## src/rtl/riscv_pkg.sv

```systemverilog
// Shared encodings for the pipeline: load/store width codes and the
// memory-stage FSM states.
package riscv_pkg;

  localparam logic [2:0] F3_B  = 3'b000;
  localparam logic [2:0] F3_H  = 3'b001;
  localparam logic [2:0] F3_W  = 3'b010;
  localparam logic [2:0] F3_BU = 3'b100;
  localparam logic [2:0] F3_HU = 3'b101;

  typedef enum logic {
    ST_IDLE   = 1'b0,
    ST_ACCESS = 1'b1
  } mem_state_t;

endpackage

```

## src/rtl/mem_align.sv

```systemverilog
// Combinational lane logic for the memory stage: store byte enables and
// lane replication, load extraction with extension, and access legality.
import riscv_pkg::*;

module mem_align (
  input  logic [1:0]  addrLo,
  input  logic [2:0]  funct3,
  input  logic [31:0] storeData,
  input  logic [31:0] rdata,
  output logic [3:0]  be,
  output logic [31:0] wdata,
  output logic [31:0] loadData,
  output logic        illegal
);

  logic isByte;
  logic isHalf;
  logic isWord;
  logic [7:0]  loadByte;
  logic [15:0] loadHalf;

  assign isByte = (funct3 == F3_B) || (funct3 == F3_BU);
  assign isHalf = (funct3 == F3_H) || (funct3 == F3_HU);
  assign isWord = (funct3 == F3_W);

  assign illegal = !(isByte || isHalf || isWord)
                 || (isHalf && addrLo[0])
                 || (isWord && (addrLo != 2'b00));

  // Each lane picks the byte of storeData that a replicated pattern puts there.
  genvar gi;
  generate
    for (gi = 0; gi < 4; gi++) begin : g_lane
      always_comb begin
        if (isByte) begin
          wdata[gi*8 +: 8] = storeData[7:0];
          be[gi]           = (addrLo == 2'(gi));
        end else if (isHalf) begin
          wdata[gi*8 +: 8] = storeData[(gi % 2)*8 +: 8];
          be[gi]           = (addrLo[1] == 1'(gi / 2));
        end else begin
          wdata[gi*8 +: 8] = storeData[gi*8 +: 8];
          be[gi]           = 1'b1;
        end
      end
    end
  endgenerate

  assign loadByte = rdata[{addrLo, 3'b000} +: 8];
  assign loadHalf = addrLo[1] ? rdata[31:16] : rdata[15:0];

  always_comb begin
    loadData = rdata;
    if (isByte) begin
      loadData = funct3[2] ? {24'h0, loadByte} : {{24{loadByte[7]}}, loadByte};
    end else if (isHalf) begin
      loadData = funct3[2] ? {16'h0, loadHalf} : {{16{loadHalf[15]}}, loadHalf};
    end
  end

endmodule

```

## src/rtl/memory_stage.sv

```systemverilog
// Pipeline memory-access stage: issues data-memory requests over req/ack,
// stalls execute while busy and registers the writeback results.
import riscv_pkg::*;

module memory_stage (
  input  logic        clk,
  input  logic        rst,
  input  logic        in_valid,
  output logic        in_ready,
  input  logic [31:0] alu_result,
  input  logic [31:0] store_data,
  input  logic [2:0]  funct3,
  input  logic        in_MemRead,
  input  logic        in_MemWrite,
  input  logic        in_RegWrite,
  input  logic        in_MemToReg,
  input  logic [4:0]  in_RegDest,
  output logic        dmem_req,
  output logic        dmem_we,
  output logic [31:0] dmem_addr,
  output logic [31:0] dmem_wdata,
  output logic [3:0]  dmem_be,
  input  logic [31:0] dmem_rdata,
  input  logic        dmem_ack,
  output logic        out_valid,
  output logic        out_RegWrite,
  output logic [4:0]  out_RegDest,
  output logic [31:0] out_wb_data,
  output logic        access_err
);

  mem_state_t stateReg;
  mem_state_t stateNext;

  logic [31:0] addrReg;
  logic [2:0]  funct3Reg;
  logic        regWriteReg;
  logic        memToRegReg;
  logic [4:0]  regDestReg;

  logic        accept;
  logic        isMem;
  logic        illegalIn;
  logic [1:0]  alignAddr;
  logic [2:0]  alignFunct3;
  logic [3:0]  alignBe;
  logic [31:0] alignWdata;
  logic [31:0] alignLoad;
  logic        alignIllegal;

  assign in_ready = (stateReg == ST_IDLE);
  assign accept   = in_valid && in_ready;
  assign isMem    = in_MemRead || in_MemWrite;

  // One aligner serves both phases: incoming op while idle, latched op while accessing.
  assign alignAddr   = in_ready ? alu_result[1:0] : addrReg[1:0];
  assign alignFunct3 = in_ready ? funct3 : funct3Reg;

  mem_align u_align (
    .addrLo    (alignAddr),
    .funct3    (alignFunct3),
    .storeData (store_data),
    .rdata     (dmem_rdata),
    .be        (alignBe),
    .wdata     (alignWdata),
    .loadData  (alignLoad),
    .illegal   (alignIllegal)
  );

  assign illegalIn = isMem && (alignIllegal || (in_MemRead && in_MemWrite));

  always_ff @(posedge clk or posedge rst) begin
    if (rst) begin
      stateReg <= ST_IDLE;
    end else begin
      stateReg <= stateNext;
    end
  end

  always_comb begin
    stateNext = stateReg;
    case (stateReg)
      ST_IDLE:   if (accept && isMem && !illegalIn) stateNext = ST_ACCESS;
      ST_ACCESS: if (dmem_ack) stateNext = ST_IDLE;
      default:   stateNext = ST_IDLE;
    endcase
  end

  always_ff @(posedge clk or posedge rst) begin
    if (rst) begin
      dmem_req     <= 1'b0;
      dmem_we      <= 1'b0;
      dmem_addr    <= 32'h0;
      dmem_wdata   <= 32'h0;
      dmem_be      <= 4'h0;
      out_valid    <= 1'b0;
      out_RegWrite <= 1'b0;
      out_RegDest  <= 5'd0;
      out_wb_data  <= 32'h0;
      access_err   <= 1'b0;
      addrReg      <= 32'h0;
      funct3Reg    <= 3'b000;
      regWriteReg  <= 1'b0;
      memToRegReg  <= 1'b0;
      regDestReg   <= 5'd0;
    end else begin
      out_valid  <= 1'b0;
      access_err <= 1'b0;
      if (stateReg == ST_IDLE) begin
        if (accept) begin
          if (!isMem || illegalIn) begin
            out_valid    <= 1'b1;
            access_err   <= illegalIn;
            out_RegWrite <= in_RegWrite && !illegalIn;
            out_RegDest  <= in_RegDest;
            out_wb_data  <= alu_result;
          end else begin
            addrReg     <= alu_result;
            funct3Reg   <= funct3;
            regWriteReg <= in_RegWrite;
            memToRegReg <= in_MemToReg;
            regDestReg  <= in_RegDest;
            dmem_req    <= 1'b1;
            dmem_we     <= in_MemWrite;
            dmem_addr   <= {alu_result[31:2], 2'b00};
            dmem_be     <= alignBe;
            dmem_wdata  <= alignWdata;
          end
        end
      end else if (dmem_ack) begin
        dmem_req     <= 1'b0;
        out_valid    <= 1'b1;
        out_RegWrite <= regWriteReg;
        out_RegDest  <= regDestReg;
        out_wb_data  <= memToRegReg ? alignLoad : addrReg;
      end
    end
  end

endmodule

```

## config.mk

```make
export PLATFORM = ihp-sg13g2
export DESIGN_NAME = memory_stage
export DESIGN_NICKNAME = d
export VERILOG_FILES = /design/src/rtl/riscv_pkg.sv /design/src/rtl/mem_align.sv /design/src/rtl/memory_stage.sv
export SDC_FILE = /design/constraint.sdc
export NUM_CORES = 1
export LEC_CHECK = 0
export BUFFER_PORTS_ARGS = -buffer_cell sg13g2_buf_1
export CORE_MARGIN = 18
export CORE_UTILIZATION = 55
export CTS_BUF_LIST = sg13g2_buf_8
export CTS_CLUSTER_DIAMETER = 40
export DETAILED_ROUTE_END_ITERATION = 16
export PLACE_DENSITY = 0.82
export SYNTH_ARGS = -nofsm -noshare
export SYNTH_HDL_FRONTEND = slang
export SYNTH_HIERARCHICAL = 1
export SYNTH_SLANG_ARGS = --single-unit
```

## constraint.sdc

```tcl
create_clock -name clk -period 7.09 [get_ports clk]
set_input_delay 0.709 -clock clk [delete_from_list [all_inputs] [get_ports clk]]
set_output_delay 0.709 -clock clk [all_outputs]
set_load 0.1 [all_outputs]
```

==> results of run 1 <==
[worst max-delay path, cell delays in order, from the launching register on]
cell and delay (ns):
dfrbpq_1 0.28, buf_1 0.18, buf_1 0.21, mux2_1 0.23, nor2_1 0.07, a22oi_1 0.15, nor3_2 0.23, buf_1 0.21
buf_1 0.20, buf_1 0.25, buf_1 0.25, mux2_1 0.21
[cells in the mapped netlist (all sizes together)]
cell / instances
xnor2: 1
buf: 91
nand4: 1
a21o: 21
mux4: 2
nor2b: 45
nand3: 13
o21ai: 27
and2: 9
nor2: 40
dfrbpq: 121
inv: 5
a22oi: 20
mux2: 140
nor3: 5
nand2b: 11
or2: 1
nand2: 31
a21oi: 75
tielo: 1
[metrics by stage]
| step | setup WS [ns] | hold slack (ns) | instances | instance area (um2) |
|---|---|---|---|---|
| 2_1_floorplan | 4.10 | 0.298 | 661 | 12400 |
| 3_3_place_gp | 4.41 | 0.272 | 870 | 13500 |
| 3_5_place_dp | 4.31 | 0.274 | 870 | 13500 |
| 4_1_cts | 4.46 | 0.280 | 926 | 14700 |
| 5_1_grt | 4.25 | 0.289 | 926 | 14700 |
| 6_report | 4.48 | 0.278 | 926 | 14700 |
[routing by layer]
layer	global-route usage (%)	vias to the layer above	part of all wire, %
Metal1	-	2885	-
Metal2	25.2	2497	49
Metal3	18.0	125	48
Metal4	0.104	0	2.5
Metal5	0	-	0
[flip-flops by register name, indices dropped and copies added, names as in the netlist, 3 cells and up]
register / count
addrReg: 31
funct3Reg: 3
dmem_wdata: 32
regDestReg: 5
out_wb_data: 32
dmem_be: 4
out_RegDest: 5
[cells in the final DEF, fill, tap and decap left out]
cell type | Yosys | routed
o21ai_1 | 27 | 27
nand2b_1 | 11 | 11
tielo | 1 | 2
mux4_1 | 2 | 2
a22oi_1 | 20 | 20
dfrbpq_1 | 121 | 121
nand4_1 | 1 | 1
a21oi_1 | 75 | 75
nand2_2 | 1 | 1
a21o_1 | 21 | 21
inv_2 | 1 | 1
nor2b_1 | 45 | 45
inv_8 | 1 | 1
xnor2_1 | 1 | 1
inv_1 | 2 | 9
and2_1 | 9 | 9
nor3_1 | 4 | 4
or2_1 | 1 | 1
nor3_2 | 1 | 1
inv_4 | 1 | 1
nand3_1 | 13 | 13
buf_1 | 59 | 300
nor2_1 | 40 | 40
mux2_1 | 140 | 140
buf_8 | 15 | 49
nand2_1 | 30 | 30
[cell families (layout without fill, tap and decap cells)]
logic type / after synthesis / count (layout) / synth area share (%)
AOI/OAI and AO/OA: 143 / 143 / 11.4
DFF: 121 / 121 / 47.9
buffers and inverters: 96 / 361 / 8.91
other: 1 / 2 / 0.0586
xor gates and xnor gates: 1 / 1 / 0.117
and+or+nand+nor: 156 / 156 / 10.5
muxes: 142 / 142 / 21.1
[worst paths after layout]
| kind | endpoint | slack [ns] | cells past startpoint |
|---|---|---|---|
| min in group asynchronous | out_wb_data[31]$_DFFE_PP0P_ | 0.74 | 2 |
| min | out_RegDest[1]$_DFFE_PP0P_ | 0.28 | 2 |
| max in group asynchronous | out_RegDest[1]$_DFFE_PP0P_ | 5.38 | 6 |
| max reg2reg | dmem_wdata[5]$_DFFE_PP0P_ | 4.48 | 11 |
| max | dmem_wdata[5]$_DFFE_PP0P_ | 4.48 | 11 |
| min reg2reg | out_RegDest[1]$_DFFE_PP0P_ | 0.28 | 2 |
[where the power goes]
group	switching [mW]	total, mW	internal [mW]
logic	1.41	1.85	0.439
registers	0.127	1.51	1.38
clock network	0.234	0.741	0.507
total	1.78	4.10	2.32
[cell type report]
type / count / area (um2)
clock inverters: 7 / 38.1
fillers: 1029 / 7380
multi-input cells: 442 / 5340
flip-flops and latches: 121 / 5930
repair buffers: 300 / 2180
tie cells: 2 / 14.5
clock buffers: 49 / 1160
inverters: 5 / 47.2
==> run metrics, run 1 <==
period utilization=36.8%; hold crit path type=flip-flop to flip-flop; routed wl Metal4=698 um; Tot Pwr=4.10 mW; Gates resized, CTS repair=0; max-slew violations=0; Skew-Pair Late Insertion Delay=0.30 ns; post-CTS setup buffer count=0; DIE WIDTH=186 um; max-fanout violation count=1; worst flop-to-flop path startpoint=stateReg$_DFF_PP0_; LEAKAGE=569 nW; clk sink count=121; Tmin final=2.61 ns; failing checks=fanout limit; Vias=5507; post-synth top area cell=dfrbpq_1; top-area cell type share of the netlist area=47.9%; DRT Pass-1 Iters=4; Starting DRT DRC Count=324; top cells by area in the synthesized netlist=dfrbpq_1 48%, mux2_1 21%, a21oi_1 5.5%; HP Start=out_RegDest[1]$_DFFE_PP0P_; max-cap viol count=0; Hold Violations, Final=0; Max-slew headroom=81.4%; Synth Area per Inst=18.8 um2; post-DP HPWL=22700 um; Routed Antenna Nets=0; final WL=28100 um; routed wl Metal3=13600 um; Util after Layout=66.6%; n_taps=0; sequential fraction of the synthesis area=47.9%; routed len/inst=30.4 um; DR vias/cell=5.95; die area=34600 um2; gpl congestion=0.600; worst vdd ir=3.52 mV; Overflow after GRT=0; Longest Clk Path Bufs=3; startpoint types=flip-flop; Netlist Area Pre-Place=12400 um2; CP max FO=8; Max Freq=383 MHz; cts hold-fix bufs=0; layout cell share with drive strength beyond 1=5.83%; CTS H-tree lvls=5; TritonCTS clock tree=built; arrival time of the worst setup path=2.78 ns; Ys Warns=4; Final Setup Violations=0; total CTS buffers=49; Seq cells post-synth=121; Setup Skew=0.00724 ns; port bufs=220; P&R area growth vs syn=18.8%; PwrDens=279 nW/um2; Distinct cells, synth=29; Worst Setup Path Type=flip-flop to flip-flop; starting density of the core=56.1%; Crit. End Element=flip-flop; Root Driver=buf_8; first-pass GRT wire length=41300 um; crit path from=stateReg$_DFF_PP0_; core area=22100 um2; vias in the first global route=5665; die height=186 um; I/O pins=223; gr usage total=10.6%; status=finished with violations; Total Nets Final=1033; TNS Setup=0 ns; worst endpoint required time=7.26 ns; Worst Tran Pin Value=0.466 ns; initial antenna violation count=0; sum of routed wire segments on Metal2=13800 um; largest net degree at the start of global routing=17; RSZ-0062 raised after global routing=false; Ant. Diodes=0; CTS clk-pin slew, worst paths=0.02 ns; row cnt=39; drt drc=0; post-synthesis instance total=660
Note: power is estimated with default switching activity, not from simulation.
==> inputs of run 2 (changes only) <==
--- a/config.mk
+++ b/config.mk
@@ -7,11 +7,11 @@
 export LEC_CHECK = 0
 export BUFFER_PORTS_ARGS = -buffer_cell sg13g2_buf_1
 export CORE_MARGIN = 18
-export CORE_UTILIZATION = 55
+export CORE_UTILIZATION = 54
 export CTS_BUF_LIST = sg13g2_buf_8
 export CTS_CLUSTER_DIAMETER = 40
 export DETAILED_ROUTE_END_ITERATION = 16
-export PLACE_DENSITY = 0.82
+export PLACE_DENSITY = 0.8
 export SYNTH_ARGS = -nofsm -noshare
 export SYNTH_HDL_FRONTEND = slang
 export SYNTH_HIERARCHICAL = 1
==> constraint.sdc (replaced) <==
create_clock -name clk -period 2.5 [get_ports clk]
set_input_delay 0.25 -clock clk [delete_from_list [all_inputs] [get_ports clk]]
set_output_delay 0.25 -clock clk [all_outputs]
set_load 0.1 [all_outputs]
==> run 2 against run 1 <==
Against the previous run:
- sequential share of layout area shrank 0.079 points
- critical path type unchanged
- largest cell class unchanged
- highest routed layer unchanged
- die area rose by 1.5%
- critical path depth is the same
- cell count grew 0.22%
- the run still ends with fanout limit unresolved
- via count rose by 4.8%
- utilization shrank 0.29 points
- combinational power increased to 2.8 times the previous value
- worst setup slack worse by 4.1 ns
- hold slack worse by 0.14 ns
==> run metrics, run 2 (synthesized netlist as in run 1, its figures left out) <==
reg2reg end=out_wb_data[20]$_DFFE_PP0P_; max-cap viol count=0; gpl congestion=0.594; crit path buf inv count=3; DRT Pass-1 Iters=5; worst flop-to-flop path startpoint=stateReg$_DFF_PP0_; Max Freq=477 MHz; Setup Skew=0.00523 ns; CP max FO=8; TritonCTS clock tree=built; Overflow after GRT=0; Util after Layout=66.3%; layout cell share with drive strength beyond 1=6.36%; commonest non-fill, non-tap cell in the layout=buf_1; most frequent cells in the layout=298 x buf_1, 140 x mux2_1, 121 x dfrbpq_1, 75 x a21oi_1, 49 x buf_8; clk sink count=121; PwrDens=793 nW/um2; initial antenna violation count=0; Worst Tran Pin Value=0.446 ns; Max-slew headroom=82.2%; largest net degree at the start of global routing=17; RSZ-0062 raised after global routing=false; die height=187 um; worst vdd ir=9.33 mV; fill count=1063; Most Frequent Cell on Critical Path=buf_1; LEAKAGE=574 nW; failing checks=fanout limit; Hold Violations, Final=0; core area=22200 um2; I/O pins=223; gr usage total=11.2%; DR vias/cell=6.22; post-CTS setup buffer count=0; slowest cell on the critical path=a21o_1; Gates resized, CTS repair=0; total CTS buffers=49; row cnt=39; DIE WIDTH=187 um; post-DP HPWL=23800 um; CTS clk-pin slew, worst paths=0.02 ns; Multi-input gate area=5340 um2; Tmin final=2.10 ns; first-pass GRT wire length=44700 um; cells on worst reg2reg path=11; vias in the first global route=5994; startpoint types=flip-flop; status=finished with violations; arrival time of the worst setup path=2.28 ns; n_taps=0; Routed Antenna Nets=0; starting density of the core=55.7%; CP Cell Sequence=buf_1 > a21o_1 > mux2_1 > nand3_1 > nand3_1 > buf_1 > buf_1 > a21o_1 > a21oi_1 > a21oi_1 > mux2_1; hold crit path type=input pin to flip-flop; P&R area growth vs syn=19.0%; max-slew violations=0; drt drc=0; Starting DRT DRC Count=343; routed len/inst=31.8 um; Worst Setup Path Type=flip-flop to flip-flop; Tot Pwr=11.7 mW; Vias=5772; HP Start=in_valid; max-fanout violation count=1; Total Nets Final=1035; Crit. End Element=flip-flop; port bufs=220; R2R Setup Slk=0.40 ns; die area=35100 um2; worst endpoint required time=2.68 ns; CTS H-tree lvls=5; final WL=29500 um; critical path's largest stage delay=0.28 ns; cts hold-fix bufs=0; Ant. Diodes=0; FF+latch area=5930 um2; period utilization=83.9%; Longest Clk Path Bufs=3; TNS Setup=0 ns; biggest regs=dmem_wdata: 32 flops, out_wb_data: 32 flops, addrReg: 31 flops; Hold Crit Endpoint=access_err$_DFF_PP0_; Final Setup Violations=0; Skew-Pair Late Insertion Delay=0.30 ns; Root Driver=buf_8; WHS Path Cells=3; CP top delay family=compound AO/OA/AOI/OAI gates
run 2: cell count changes in the layout (fill, tap and decap cells not counted), sizes merged:
cell  delta
buf      +2
run 2: worst reg2reg max path, stage by stage, from the launching register on:
cell,delay (ns)
dfrbpq_1,0.26
buf_1,0.19
a21o_1,0.28
mux2_1,0.23
nand3_1,0.06
nand3_1,0.22
buf_1,0.17
buf_1,0.13
a21o_1,0.13
a21oi_1,0.08
a21oi_1,0.09
mux2_1,0.13
run 2: how the worst max path moves through the flow:
stage | from | end | slack, ns | cells past startpoint
2_1_floorplan | stateReg$_DFF_PP0_ | out_wb_data[11]$_DFFE_PP0P_ | 0.61 | 15
3_3_place_gp | stateReg$_DFF_PP0_ | out_wb_data[13]$_DFFE_PP0P_ | 0.52 | 10
3_5_place_dp | stateReg$_DFF_PP0_ | out_wb_data[11]$_DFFE_PP0P_ | 0.46 | 10
4_1_cts | stateReg$_DFF_PP0_ | out_wb_data[20]$_DFFE_PP0P_ | 0.43 | 11
5_1_grt | stateReg$_DFF_PP0_ | out_wb_data[20]$_DFFE_PP0P_ | 0.24 | 11
6_report | stateReg$_DFF_PP0_ | out_wb_data[20]$_DFFE_PP0P_ | 0.40 | 11
run 2: final cells by class:
cell class | count | area share (%)
sequential | 121 | 40.2
multi-input combinational | 442 | 36.3
timing repair buffer | 302 | 15.0
clock buffer | 49 | 7.85
inverter | 5 | 0.333
clock inverter | 7 | 0.259
tie | 2 | 0.0985
run 2: power breakdown:
group / internal [mW] / total [mW] / switching (mW)
clock network: 1.44 / 2.14 / 0.699
registers: 3.91 / 4.29 / 0.383
logic: 1.25 / 5.25 / 4.00
run 2: through the flow:
stage | worst slack [ns] | cells | cell area (um2) | hold WS (ns)
5_1_grt | 0.243 | 928 | 14700 | 0.126
4_1_cts | 0.432 | 928 | 14700 | 0.130
6_report | 0.401 | 928 | 14700 | 0.141
3_3_place_gp | 0.520 | 872 | 13500 | 0.276
2_1_floorplan | 0.613 | 661 | 12400 | 0.298
3_5_place_dp | 0.459 | 872 | 13500 | 0.277
run 2: routing by layer:
metal,vias to the layer above,wire (um),track usage [%]
Metal5,-,0,0
Metal4,0,1190,0.364
Metal3,184,13700,18.1
Metal2,2701,14600,27.5
Metal1,2887,-,-
==> inputs of run 3 (changes only) <==
--- a/config.mk
+++ b/config.mk
@@ -7,11 +7,11 @@
 export LEC_CHECK = 0
 export BUFFER_PORTS_ARGS = -buffer_cell sg13g2_buf_1
 export CORE_MARGIN = 18
-export CORE_UTILIZATION = 54
+export CORE_UTILIZATION = 49
 export CTS_BUF_LIST = sg13g2_buf_8
 export CTS_CLUSTER_DIAMETER = 40
 export DETAILED_ROUTE_END_ITERATION = 16
-export PLACE_DENSITY = 0.8
+export PLACE_DENSITY = 0.77
 export SYNTH_ARGS = -nofsm -noshare
 export SYNTH_HDL_FRONTEND = slang
 export SYNTH_HIERARCHICAL = 1
==> constraint.sdc (replaced) <==
create_clock -name clk -period 1.85 [get_ports clk]
set_input_delay 0.185 -clock clk [delete_from_list [all_inputs] [get_ports clk]]
set_output_delay 0.185 -clock clk [all_outputs]
set_load 0.1 [all_outputs]
==> run 3 against run 2 <==
Against the previous run:
- the run still ends with fanout limit unresolved
- count of clock-buffer cells in the layout did not move
- power grew 35%
- clock skew increased by 0.0031 ns
- final area is 1.6% higher
- global-route usage fell by 1.4 points
- via count is 4.5% lower
- fmax grew 22%
- utilization shrank 5.3 points
- sequential power is 34% higher
- clock power is 33% higher
- hold slack lost 0.066 ns
- sequential share of layout area is 0.64 points lower
==> run metrics, run 3 (synthesized netlist as in run 1, its figures left out) <==
TNS Setup=0 ns; startpoint types=flip-flop; commonest non-fill, non-tap cell in the layout=buf_1; biggest regs=dmem_wdata: 32 flops, out_wb_data: 32 flops, addrReg: 31 flops; Ant. Diodes=0; Root Driver=buf_8; Setup WS pre-CTS=0.00377 ns; drt drc=0; layout cell share with drive strength beyond 1=8.06%; Max Freq=581 MHz; clk sink count=121; most frequent cells in the layout=299 x buf_1, 140 x mux2_1, 121 x dfrbpq_1, 75 x a21oi_1, 52 x buf_8; status=finished with violations; slowest cell on the critical path=dfrbpq_1; Routed Antenna Nets=0; Psw=6.80 mW; critical path's largest stage delay=0.21 ns; failing checks=fanout limit; vias in the first global route=5886; final WL=28400 um; Tmin final=1.72 ns; total CTS buffers=49; CP Cell Sequence=buf_2 > nor2b_1 > a21o_2 > nor2_2 > a22oi_1 > buf_1 > nor3_2 > buf_4 > buf_2 > mux2_1; Worst Tran Pin Value=0.462 ns; Inst Count DP=882; CTS clk-pin slew, worst paths=0.02 ns; core area=24500 um2; max-fanout violation count=1; die height=195 um; post-DP HPWL=23200 um; Comb pwr share=45.4%; gr usage total=9.84%; clock share of power=18.1%; hold slack=0.0743 ns; hold crit path type=input pin to flip-flop; Most Frequent Cell on Critical Path=buf_2; initial antenna violation count=0; row cnt=41; TritonCTS clock tree=built; Switching Fraction=43.1%; P&R area growth vs syn=20.9%; Seq pwr share=36.5%; port bufs=220; Longest Clk Path Bufs=3; max-cap viol count=0; Overflow after GRT=0; CTS H-tree lvls=5; die area=38000 um2; Vias=5510; internal power=8.97 mW; period utilization=93.0%; Setup Skew=0.00829 ns; PwrDens=1050 nW/um2; n_taps=0; Crit. End Element=flip-flop; DR vias/cell=5.84; arrival time of the worst setup path=1.90 ns; gpl congestion=0.611; Util after Layout=61.0%; DIE WIDTH=195 um; I/O pins=223; post-route insts no fill=943; Max-slew headroom=81.6%; LEAKAGE=705 nW; CP max FO=8; Worst Setup Path Type=flip-flop to flip-flop; Total Nets Final=1050; routed len/inst=30.1 um; Hold Violations, Final=0; post-layout worst setup margin=0.129 ns; worst endpoint required time=2.03 ns; Final Setup Violations=0; Skew-Pair Late Insertion Delay=0.30 ns; first-pass GRT wire length=42300 um; largest net degree at the start of global routing=17; cts hold-fix bufs=0; DRT Pass-1 Iters=4; max-slew violations=0; Starting DRT DRC Count=311; worst vdd ir=7.79 mV; starting density of the core=50.4%
## run 3: worst paths after layout
path | cells past startpoint | from | endpoint | slack [ns]
max in group asynchronous | 4 | rst | addrReg[30]$_DFFE_PP0P_ | 1.15
hold reg to reg | 2 | out_RegDest[3]$_DFFE_PP0P_ | out_RegDest[3]$_DFFE_PP0P_ | 0.28
hold / removal | 2 | in_MemToReg | memToRegReg$_DFFE_PP0P_ | 0.07
min in group asynchronous | 3 | rst | dmem_wdata[5]$_DFFE_PP0P_ | 0.29
setup / recovery | 10 | stateReg$_DFF_PP0_ | dmem_wdata[22]$_DFFE_PP0P_ | 0.13
setup reg to reg | 10 | stateReg$_DFF_PP0_ | dmem_wdata[22]$_DFFE_PP0P_ | 0.13
## run 3: metrics by stage
step / instance area [um2] / total power [mW]
detailed placement: 13700 / 12.9
floorplan: 12400 / 11.9
finish: 15000 / 15.8
global route: 15000 / 16.4
global placement: 13700 / 12.9
CTS: 14900 / 15.8
## run 3: layout make-up
cell class,count,area (um2)
timing repair buffer,317,2430
inverter,5,49.0
fill,1255,9580
clock inverter,7,38.1
tie,2,14.5
multi-input combinational,442,5350
sequential,121,5930
clock buffer,49,1160
## run 3: power groups by stage
stage / clock network, mW / registers (mW) / logic [mW]
floorplan: 0 / 8.45 / 3.45
global placement: 0 / 5.76 / 7.11
detailed placement: 0 / 5.79 / 7.16
CTS: 2.87 / 5.77 / 7.17
global route: 2.99 / 5.88 / 7.49
finish: 2.85 / 5.76 / 7.17
## run 3: repair_timing
action / in CTS / in global routing
setup buffers: 0 / 5
setup endpoints to repair: 1 / 60
gates resized for setup: 1 / 5
pin swaps: 0 / 3
## run 3: critical path: cells and delay by family, from the launching register on
family                 cells  cell delay (ns)
AOI/OAI and AO/OA          2             0.28
buffers and inverters      4             0.59
DFF                        1             0.21
muxes                      1             0.19
and+or+nand+nor            3             0.32
## run 3: metal layers
metal	vias up	GRT usage [%]	wire [um]
Metal3	95	17.4	14100
Metal1	2925	-	-
Metal4	2	0.0695	435
Metal2	2488	22.4	13900
Metal5	-	0	5
